$ cat src/rtl/s2p_pkg.sv
// Shared types and constants for the serial/parallel converter pair.
package s2p_pkg;

  typedef enum logic {
    IDLE  = 1'b0,
    SHIFT = 1'b1
  } state_t;

  // The transmitter uses the same default so both ends agree on the word size.
  localparam int DEFAULT_DATA_WIDTH = 8;

  function automatic int cnt_w(input int width);
    return $clog2(width);
  endfunction

endpackage

$ cat src/rtl/stream_hold_reg.sv
// One-word valid/ready holding register. A new word is dropped when the register is
// full and not being drained, which raises a one-cycle overflow pulse.
module stream_hold_reg #(
  parameter int WIDTH = 8
) (
  input  logic             clk,
  input  logic             rst,
  input  logic [WIDTH-1:0] word,
  input  logic             word_valid,
  output logic [WIDTH-1:0] data,
  output logic             valid,
  input  logic             ready,
  output logic             overflow
);

  // Draining and refilling in the same cycle keeps valid high with no bubble.
  always_ff @(posedge clk) begin
    if (rst) begin
      data     <= '0;
      valid    <= 1'b0;
      overflow <= 1'b0;
    end else begin
      overflow <= 1'b0;
      if (word_valid) begin
        if (!valid || ready) begin
          data  <= word;
          valid <= 1'b1;
        end else begin
          overflow <= 1'b1;
        end
      end else if (valid && ready) begin
        valid <= 1'b0;
      end
    end
  end

endmodule

$ cat src/rtl/serial_to_parallel.sv
// Serial-to-parallel receiver: assembles qualified serial bits into words and
// presents them through a one-word valid/ready holding register.
module serial_to_parallel
  import s2p_pkg::*;
#(
  parameter int DATA_WIDTH = DEFAULT_DATA_WIDTH,
  parameter int LSB_FIRST  = 1
) (
  input  logic                  clk,
  input  logic                  rst,
  input  logic                  ser_din,
  input  logic                  ser_valid,
  output logic [DATA_WIDTH-1:0] par_dout,
  output logic                  par_valid,
  input  logic                  par_ready,
  output logic                  frame_err,
  output logic                  overflow
);

  localparam int CNT_W = cnt_w(DATA_WIDTH);
  localparam logic [CNT_W-1:0] LAST_CNT = CNT_W'(DATA_WIDTH - 1);

  state_t                state;
  state_t                next_state;
  logic [CNT_W-1:0]      cnt;
  logic [CNT_W-1:0]      cnt_next;
  logic [DATA_WIDTH-1:0] shreg;
  logic [DATA_WIDTH-1:0] shreg_next;
  logic                  word_done;
  logic                  partial_drop;
  logic                  word_done_q;

  always_ff @(posedge clk) begin
    if (rst) begin
      state <= IDLE;
    end else begin
      state <= next_state;
    end
  end

  always_comb begin
    next_state = state;
    case (state)
      IDLE: begin
        if (ser_valid) next_state = SHIFT;
      end
      SHIFT: begin
        if (!ser_valid || cnt == LAST_CNT) next_state = IDLE;
      end
      default: next_state = IDLE;
    endcase
  end

  // A dropped qualifier inside a word discards whatever has been collected so far.
  always_comb begin
    word_done    = (state == SHIFT) && ser_valid && (cnt == LAST_CNT);
    partial_drop = (state == SHIFT) && !ser_valid;
    cnt_next     = cnt;
    shreg_next   = shreg;
    if (word_done || !ser_valid) begin
      cnt_next = '0;
    end else begin
      cnt_next = cnt + 1'b1;
    end
    if (ser_valid) begin
      if (LSB_FIRST != 0) begin
        shreg_next = {ser_din, shreg[DATA_WIDTH-1:1]};
      end else begin
        shreg_next = {shreg[DATA_WIDTH-2:0], ser_din};
      end
    end else if (partial_drop) begin
      shreg_next = '0;
    end
  end

  always_ff @(posedge clk) begin
    if (rst) begin
      cnt         <= '0;
      shreg       <= '0;
      word_done_q <= 1'b0;
      frame_err   <= 1'b0;
    end else begin
      cnt         <= cnt_next;
      shreg       <= shreg_next;
      word_done_q <= word_done;
      frame_err   <= partial_drop;
    end
  end

  // shreg still holds the finished word during the cycle word_done_q is high,
  // even when the next word's first bit is shifting in at the same edge.
  stream_hold_reg #(
    .WIDTH(DATA_WIDTH)
  ) u_hold (
    .clk       (clk),
    .rst       (rst),
    .word      (shreg),
    .word_valid(word_done_q),
    .data      (par_dout),
    .valid     (par_valid),
    .ready     (par_ready),
    .overflow  (overflow)
  );

endmodule

$ cat config.mk
export PLATFORM = ihp-sg13g2
export DESIGN_NAME = serial_to_parallel
export DESIGN_NICKNAME = d
export VERILOG_FILES = /design/src/rtl/s2p_pkg.sv /design/src/rtl/stream_hold_reg.sv /design/src/rtl/serial_to_parallel.sv
export SDC_FILE = /design/constraint.sdc
export NUM_CORES = 1
export LEC_CHECK = 0
export BUFFER_PORTS_ARGS = -buffer_cell sg13g2_buf_2
export CORE_AREA = 20 20 83 86
export CTS_CLUSTER_SIZE = 5
export DETAILED_ROUTE_END_ITERATION = 8
export DIE_AREA = 0 0 103 106
export HOLD_SLACK_MARGIN = 0.1
export PLACE_DENSITY = 0.72
export SYNTH_ARGS = -nofsm -noshare
export SYNTH_HDL_FRONTEND = slang
export SYNTH_SLANG_ARGS = --single-unit
$ cat constraint.sdc
create_clock -name clk -period 1.5 [get_ports clk]
set_input_delay 0 -clock clk [delete_from_list [all_inputs] [get_ports clk]]
set_output_delay 0 -clock clk [all_outputs]
set_load 0.005 [all_outputs]
==> impl_metrics.ini, run 1 <==
[detailed_routing]
drtIter0Drc = 42
detail_route.vias_per_cell = 4.86
ant_nets = 0
wl_per_cell_um = 18.2
first_pass_iters = 4
drc = 0
dr_total_vias = 710
wirelength_mm = 2.65

[power_and_ir_drop]
p_int_w = 0.000951
swShare_pct = 13.7
ir_drop_v = 0.00226
p_sw_w = 0.000151
combPwrFrac_pct = 3.9
p_leak_nw = 97.7
pwr-share-clk_pct = 17.2
power_frac_seq_pct = 78.8
p_per_area_nw_per_um2 = 470

[placed_design]
hpwl_mm = 1.92
placed_area_sq_um = 2200
port_buffers = 15
gp_congestion = 0.469
dp_slack_ns = 0.730
dpl.cell_count = 135

[timing]
fmax_mhz = 924
drv_fanout = 0
rsz0062_at_grt = false
fin_skew_ns = 0.0110
fin_tns_setup_ns = 0
finalCriticalPeriod_ns = 1.08
worst_pin_slew_ns = 0.209
maxSlewHeadroom_pct = 91.7
slew_violations = 0
timing.final.ws_setup_ns = 0.418
setup_viol = 0
final_hold_viol_count = 0
period_share_pct = 72.1

[yosys]
ys_seq_area_share_pct = 60.0
avgSynthCellArea_sq_um = 20.4
ys_seq_elements = 24
synthTopCellsByArea = dfrbpq_1 (60%), nor2b_1 (12%), mux2_1 (7.4%)
synth-compound-area-share_pct = 4.89
synthMuxAreaShare_pct = 7.40
synthXorXnorAreaFrac_pct = 1.48
synth_comb_area_leader = simple AND/OR/NAND/NOR gates
synth_warnings = 1
syn_area_sq_um = 1960
netlist-cell-type-count = 18
syn_inst = 96
yosys.area.top_type = dfrbpq_1
synth_top_area_share_pct = 60.0
yosys.area_share.simple_pct = 19.5

[floorplanning]
core_region_area_sq_um = 3770
dieArea_sq_um = 10900
taps = 0
die_y_um = 106
row_count = 16
die_w_um = 103
ios = 16
start_util_pct = 52.0

[grt]
grt_pass1_wl_mm = 4.31
grt.total_usage_pct = 3.68
gr-max-usage-layer = Metal2
grt_max_degree = 9
use_metal3_pct = 5.13
grt_pass1_vias = 740
grt-ovfl-total = 0
use_metal4_pct = 0
metal2_usage_pct = 10.4
antenna_found_initial = 0

[clock_network]
clk_latency_ns = 0.20
cts_made_buffers = 5
cts_num_sinks = 24
hold_buffers = 6
cts_tree = built
clk_path_buf_depth = 2
postCtsSetupBuffers = 0
cts.reportedPaths.clkPinSlew_ns = 0.07
cts-resized-gates = 0
cts-root-buf = buf_2
htree_num_levels = 2

[critical_path]
worstReg2RegEnd = shreg[7]$_SDFFE_PP0P_
arrival_ns = 1.17
worstRegToRegCells = 5
reg2reg_from = state$_SDFF_PP0_
r2r_setup_slack_ns = 0.42
critical_path_class = reg -> reg
start_kind = flip-flop
endpoint_kind = flip-flop
cp.required_ns = 1.59
path_max_fanout = 8

[final_layout]
syn_to_final_growth_pct = 19.5
layout_commonest_cell = nor2b_1
final_cell_mix = nor2b_1 (25), dfrbpq_1 (24), tiehi (24)
final_area_sq_um = 2340
diodes = 0
final_nets = 153
drive_gt1_share_pct = 14.4
layout.cells.non_filler = 146

[outcome]
status = completed

[flow_run]
cap_violations = 0

[hold_path]
min_from = state$_SDFF_PP0_
hold_depth = 2
hold_path.class = reg -> reg
min_to = frame_err$_SDFF_PP0_
[cell type report]
class,instances,area [sq um]
clock buffers,5,45.4
fillers,203,1430
inverters,2,10.9
multi-input cells,63,653
flip-flops and latches,24,1180
tie cells,24,174
repair buffers,28,285
[critical path, cell delays in order, from the launching register on]
cell and delay (ns):
dfrbpq_1 0.19, inv_1 0.04, buf_1 0.16, a22oi_1 0.10
dlygate4sd3_1 0.42, nor2_1 0.06
[layer usage]
metal   share of wire (%)  wire (um)  vias to the layer above
Metal1                  -          -                      412
Metal2                 61       1630                      292
Metal3                 38       1010                        6
Metal4               0.68         18                        0
Metal5                  0          0                        -
[cells by family (layout without fill, tap and decap cells)]
group,Yosys count,in the layout
flip-flops,24,24
other,1,24
AO/OA/AOI/OAI,9,9
AND/OR/NAND/NOR,44,44
buffers and inverters,8,35
XOR/XNOR,2,2
multiplexers,8,8
[sequential cells by signal (all words and copies together) (netlist names)]
register and count:
word_done_q 1, shreg 8, u_hold.valid 1, u_hold.data 8, state 1, frame_err 1
u_hold.overflow 1, cnt 3
[power by group through the flow]
stage	clock network [W]	logic, W	registers [W]
floorplan	0	0.0000314	0.000884
global placement	0	0.0000325	0.000885
detailed placement	0	0.0000336	0.000885
CTS	0.000195	0.0000420	0.000868
global route	0.000212	0.0000486	0.000867
finish	0.000190	0.0000433	0.000869
[worst max path at each step]
stage / end / startpoint / cells after the start / slack [ns]
after global placement: u_hold.data[6]$_SDFFE_PP0P_ / u_hold.valid$_SDFFE_PP0P_ / 3 / 0.76
after global routing: shreg[7]$_SDFFE_PP0P_ / state$_SDFF_PP0_ / 5 / 0.34
after detailed placement: u_hold.data[1]$_SDFFE_PP0P_ / u_hold.valid$_SDFFE_PP0P_ / 3 / 0.73
after CTS: shreg[7]$_SDFFE_PP0P_ / state$_SDFF_PP0_ / 5 / 0.46
final: shreg[7]$_SDFFE_PP0P_ / state$_SDFF_PP0_ / 5 / 0.42
after floorplan: u_hold.data[1]$_SDFFE_PP0P_ / u_hold.valid$_SDFFE_PP0P_ / 4 / 0.84
[metrics by stage]
stage / utilization [%] / total power (W) / hold slack [ns]
final: 62.1 / 0.00110 / 0.293
after global routing: 62.1 / 0.00113 / 0.311
after floorplan: - / 0.000916 / 0.136
after detailed placement: 58.3 / 0.000919 / 0.190
after global placement: 58.3 / 0.000918 / 0.182
after CTS: 62.1 / 0.00110 / 0.296
[synthesized netlist by cell type]
| library cell | n |
|---|---|
| mux2_1 | 8 |
| nand4_1 | 1 |
| xnor2_1 | 1 |
| inv_1 | 2 |
| xor2_1 | 1 |
| tiehi | 1 |
| nor2_1 | 12 |
| nor3_1 | 2 |
| nand2b_1 | 1 |
| dfrbpq_1 | 24 |
| buf_8 | 3 |
| nand2b_2 | 1 |
| nand2_1 | 1 |
| nor2b_1 | 25 |
| and2_1 | 1 |
| a22oi_1 | 8 |
| buf_4 | 3 |
| a21oi_1 | 1 |
No activity file was read; power rests on OpenSTA's default activity.
==> inputs of run 2 (changes only) <==
==> constraint.sdc (replaced) <==
create_clock -name clk -period 1.03 [get_ports clk]
set_input_delay 0 -clock clk [delete_from_list [all_inputs] [get_ports clk]]
set_output_delay 0 -clock clk [all_outputs]
set_load 0.005 [all_outputs]
==> impl_metrics.ini, run 2 (synthesis results as in run 1) <==
[outcome]
status = completed

[critical_path]
arrival_ns = 0.93
cpPeakStageDelay_ns = 0.34
critical_path_class = in -> reg
r2r_setup_slack_ns = 0.25
endpoint_kind = flip-flop
crit_family = buffers and inverters
start_kind = input pin
path_max_fanout = 8
slowest_stage = dlygate4sd3_1
cp.required_ns = 1.11
reg2reg_from = u_hold.valid$_SDFFE_PP0P_
worstReg2RegEnd = u_hold.data[1]$_SDFFE_PP0P_
worstRegToRegCells = 3
cp.buffers_inverters = 2
path_cells = dlygate4sd3_1 > buf_2 > nand2b_2 > and2_1 > mux2_1

[clock_network]
cts-root-buf = buf_2
htree_num_levels = 2
cts.reportedPaths.clkPinSlew_ns = 0.06
hold_buffers = 4
clk_path_buf_depth = 2
cts-resized-gates = 0
cts_num_sinks = 24
postCtsSetupBuffers = 0
cts_tree = built
cts_made_buffers = 5
clk_latency_ns = 0.20

[floorplanning]
row_count = 16
dieArea_sq_um = 10900
die_y_um = 106
taps = 0
start_util_pct = 52.0
die_w_um = 103
ios = 16
core_region_area_sq_um = 3770

[timing]
final_hold_viol_count = 0
worst_pin_slew_ns = 0.209
setup_viol = 0
finalCriticalPeriod_ns = 0.846
drv_fanout = 0
fin_skew_ns = 0.00440
fin_tns_setup_ns = 0
slew_violations = 0
maxSlewHeadroom_pct = 91.7
rsz0062_at_grt = false
period_share_pct = 82.2
fmax_mhz = 1180

[detailed_routing]
routed-wl-metal4_um = 36
drtIter0Drc = 29
routed.top_layer = Metal4
first_pass_iters = 4
detail_route.vias_per_cell = 4.92
wirelength_mm = 2.59
drc = 0
metal2_length_mm = 1.50
ant_nets = 0
wl_per_cell_um = 17.8
dr_total_vias = 713
wl_metal3_mm = 1.05

[hold_path]
hold_depth = 2
hold_path.class = reg -> reg
min_from = u_hold.valid$_SDFFE_PP0P_
min_to = u_hold.overflow$_SDFF_PP0_

[power_and_ir_drop]
swShare_pct = 13.5
ir_drop_v = 0.00395
p_leak_nw = 98.2
power_frac_seq_pct = 79.1
combPwrFrac_pct = 3.8
p_int_w = 0.00138
p_per_area_nw_per_um2 = 690
pwr-share-clk_pct = 17.1
p_sw_w = 0.000215

[placed_design]
port_buffers = 15
placed_area_sq_um = 2210
hpwl_mm = 2.00
gp_congestion = 0.468

[flow_run]
cap_violations = 0

[grt]
antenna_found_initial = 0
grt-ovfl-total = 0
grt_pass1_wl_mm = 4.38
grt_max_degree = 9
grt.total_usage_pct = 3.79
grt_pass1_vias = 746

[final_layout]
final_area_sq_um = 2320
layout_commonest_cell = nor2b_1
diodes = 0
syn_to_final_growth_pct = 18.2
final_cell_mix = nor2b_1 (25), dfrbpq_1 (24), tiehi (24)
final_nets = 152
top_regs = shreg x8, u_hold.data x8, cnt x3
drive_gt1_share_pct = 14.5
fillers = 210
## run 2: changes by cell type in the layout (fill, tap and decap cells not counted), sizes merged
cell / previous run / this run
buf: 27 / 28
dlygate4sd3: 6 / 4
## run 2: tightest hold or removal path: cells and delay by family (launching register included)
family	cells	cell delay [ns]
DFF	1	0.20
and+or+nand+nor	2	0.07
## run 2: final cells by class
type / instances / area [sq um] / share of cell area (%)
clock buffer: 5 / 45.4 / 1.96
inverter: 2 / 10.9 / 0.469
multi-input combinational: 63 / 653 / 28.2
sequential: 24 / 1180 / 50.7
tie: 24 / 174 / 7.51
timing repair buffer: 27 / 259 / 11.2
## run 2: metrics by stage
| stage | total power (W) | hold slack [ns] | setup WS [ns] | instances | utilization [%] |
|---|---|---|---|---|---|
| global route | 0.00164 | 0.324 | 0.172 | 145 | 61.4 |
| floorplan | 0.00133 | 0.136 | 0.368 | 119 | - |
| finish | 0.00160 | 0.302 | 0.184 | 145 | 61.4 |
| global placement | 0.00134 | 0.193 | 0.285 | 136 | 58.5 |
| detailed placement | 0.00134 | 0.190 | 0.264 | 136 | 58.5 |
| CTS | 0.00161 | 0.305 | 0.189 | 145 | 61.4 |
## run 2: how the worst max path moves through the flow
| stage | startpoint | end | slack [ns] | depth (start not counted) |
|---|---|---|---|---|
| 4_1_cts | par_ready | u_hold.data[5]$_SDFFE_PP0P_ | 0.19 | 5 |
| 5_1_grt | par_ready | u_hold.data[2]$_SDFFE_PP0P_ | 0.17 | 5 |
| 2_1_floorplan | u_hold.valid$_SDFFE_PP0P_ | u_hold.data[1]$_SDFFE_PP0P_ | 0.37 | 4 |
| 3_3_place_gp | u_hold.valid$_SDFFE_PP0P_ | u_hold.data[6]$_SDFFE_PP0P_ | 0.28 | 3 |
| 3_5_place_dp | u_hold.valid$_SDFFE_PP0P_ | u_hold.data[5]$_SDFFE_PP0P_ | 0.26 | 3 |
| 6_report | par_ready | u_hold.data[1]$_SDFFE_PP0P_ | 0.18 | 5 |
## run 2: per-layer routing
layer | vias to the layer above | GRT usage (%)
Metal4 | 0 | 0
Metal5 | - | 0
Metal3 | 6 | 5.33
Metal2 | 300 | 10.6
Metal1 | 407 | -
## run 2: power by group through the flow
stage | Combinational, W | Clock, W | Sequential [W]
3_3_place_gp | 0.0000482 | 0 | 0.00129
4_1_cts | 0.0000584 | 0.000286 | 0.00126
6_report | 0.0000601 | 0.000274 | 0.00127
3_5_place_dp | 0.0000490 | 0 | 0.00129
5_1_grt | 0.0000681 | 0.000315 | 0.00126
2_1_floorplan | 0.0000457 | 0 | 0.00129
==> inputs of run 3 (changes only) <==
==> constraint.sdc (replaced) <==
create_clock -name clk -period 0.9 [get_ports clk]
set_input_delay 0 -clock clk [delete_from_list [all_inputs] [get_ports clk]]
set_output_delay 0 -clock clk [all_outputs]
set_load 0.005 [all_outputs]
==> impl_metrics.ini, run 3 (synthesis results as in run 1) <==
[timing]
worst_pin_slew_ns = 0.203
rsz0062_at_grt = false
finalCriticalPeriod_ns = 0.847
fmax_mhz = 1180
maxSlewHeadroom_pct = 91.9
period_share_pct = 94.1
timing.final.ws_setup_ns = 0.0534
drv_fanout = 0
fin_skew_ns = 0.00534
fin_tns_setup_ns = 0
slew_violations = 0
final_hold_viol_count = 0
setup_viol = 0

[placed_design]
hpwl_mm = 2.00
dp_slack_ns = 0.135
port_buffers = 15
gp_congestion = 0.467

[clock_network]
htree_num_levels = 2
clk_latency_ns = 0.20
cts.reportedPaths.clkPinSlew_ns = 0.06
cts-root-buf = buf_2
clk_path_buf_depth = 2
cts_tree = built
cts_num_sinks = 24
postCtsSetupBuffers = 0
cts_made_buffers = 5

[outcome]
status = completed

[hold_path]
hold_path.class = reg -> reg

[floorplanning]
ios = 16
die_w_um = 103
die_y_um = 106
start_util_pct = 52.0
dieArea_sq_um = 10900
core_region_area_sq_um = 3770
taps = 0
row_count = 16

[detailed_routing]
metal2_length_mm = 1.52
detail_route.vias_per_cell = 4.71
routed-wl-metal4_um = 0
wl_metal3_mm = 1.04
drc = 0
routed.top_layer = Metal3
wirelength_mm = 2.56
drtIter0Drc = 26
wl_per_cell_um = 17.7
dr_total_vias = 683
ant_nets = 0
first_pass_iters = 3

[power_and_ir_drop]
fin_total_pwr_w = 0.00183
p_leak_nw = 96.2
p_per_area_nw_per_um2 = 787
ir_drop_v = 0.00739

[grt]
grt_pass1_wl_mm = 4.28
grt_max_degree = 9
grt.total_usage_pct = 3.70
grt-ovfl-total = 0
antenna_found_initial = 0
grt_pass1_vias = 727

[critical_path]
crit_family = buffers and inverters
cp.required_ns = 0.98
arrival_ns = 0.93
cpPeakStageDelay_ns = 0.35
slowest_stage = dlygate4sd3_1
cp.buffers_inverters = 2
critical_path_class = in -> reg
endpoint_kind = flip-flop
start_kind = input pin
r2r_setup_slack_ns = 0.13
path_max_fanout = 8
path_cells = dlygate4sd3_1 > buf_2 > nand2b_2 > and2_1 > mux2_1

[flow_run]
cap_violations = 0

[final_layout]
drive_gt1_share_pct = 15.2
diodes = 0
final_nets = 152
fillers = 220
final_cell_mix = nor2b_1 (25), dfrbpq_1 (24), tiehi (24)
syn_to_final_growth_pct = 18.3
top_regs = shreg x8, u_hold.data x8, cnt x3
layout_commonest_cell = nor2b_1
run 3: cell types whose count changed in the layout (fill, tap and decap cells not counted):
| cell | change |
|---|---|
| buf_1 | -1 |
| buf_2 | +1 |
run 3: metal layers:
layer   GRT usage [%]  vias up
Metal1              -      411
Metal4              0        0
Metal5              0        -
Metal2           10.3      272
Metal3           5.30        0
run 3: report_power, final:
group          total (W)  internal, W  switching [W]
Combinational  0.0000688    0.0000297      0.0000391
Sequential       0.00145      0.00144     0.00000491
Clock           0.000309     0.000111       0.000198
Total            0.00183      0.00158       0.000242
run 3: stage by stage:
stage / std cells / hold WS [ns] / utilization (%) / cell area, sq um
6_report: 145 / 0.301 / 61.5 / 2320
3_5_place_dp: 136 / 0.191 / 58.6 / 2210
4_1_cts: 145 / 0.305 / 61.5 / 2320
2_1_floorplan: 119 / 0.136 / - / 2130
5_1_grt: 145 / 0.320 / 61.5 / 2320
3_3_place_gp: 136 / 0.193 / 58.6 / 2210
run 3: worst reg2reg max path: stages, from the launching register on:
cell and delay (ns):
dfrbpq_1 0.20, nand2b_2 0.04, and2_1 0.22, mux2_1 0.21
run 3: path summary, 6_finish.rpt:
check                                  from  cells past startpoint                           to
hold / removal    u_hold.valid$_SDFFE_PP0P_                      2   u_hold.overflow$_SDFF_PP0_
setup / recovery                  par_ready                      5  u_hold.data[1]$_SDFFE_PP0P_
setup reg to reg  u_hold.valid$_SDFFE_PP0P_                      3  u_hold.data[1]$_SDFFE_PP0P_
hold reg to reg   u_hold.valid$_SDFFE_PP0P_                      2   u_hold.overflow$_SDFF_PP0_
run 3: cell type report:
| class | instances | area [sq um] | area share, % |
|---|---|---|---|
| clock buffer | 5 | 45.4 | 1.95 |
| tie | 24 | 174 | 7.51 |
| inverter | 2 | 10.9 | 0.469 |
| sequential | 24 | 1180 | 50.7 |
| timing repair buffer | 27 | 261 | 11.3 |
| multi-input combinational | 63 | 653 | 28.1 |
run 3: what timing repair did:
item / 4_1_cts / 5_1_grt
resized for setup: 0 / 0
hold buffers: 4 / 0
setup endpoints to repair: 0 / 0
hold endpoints to repair: 15 / 0
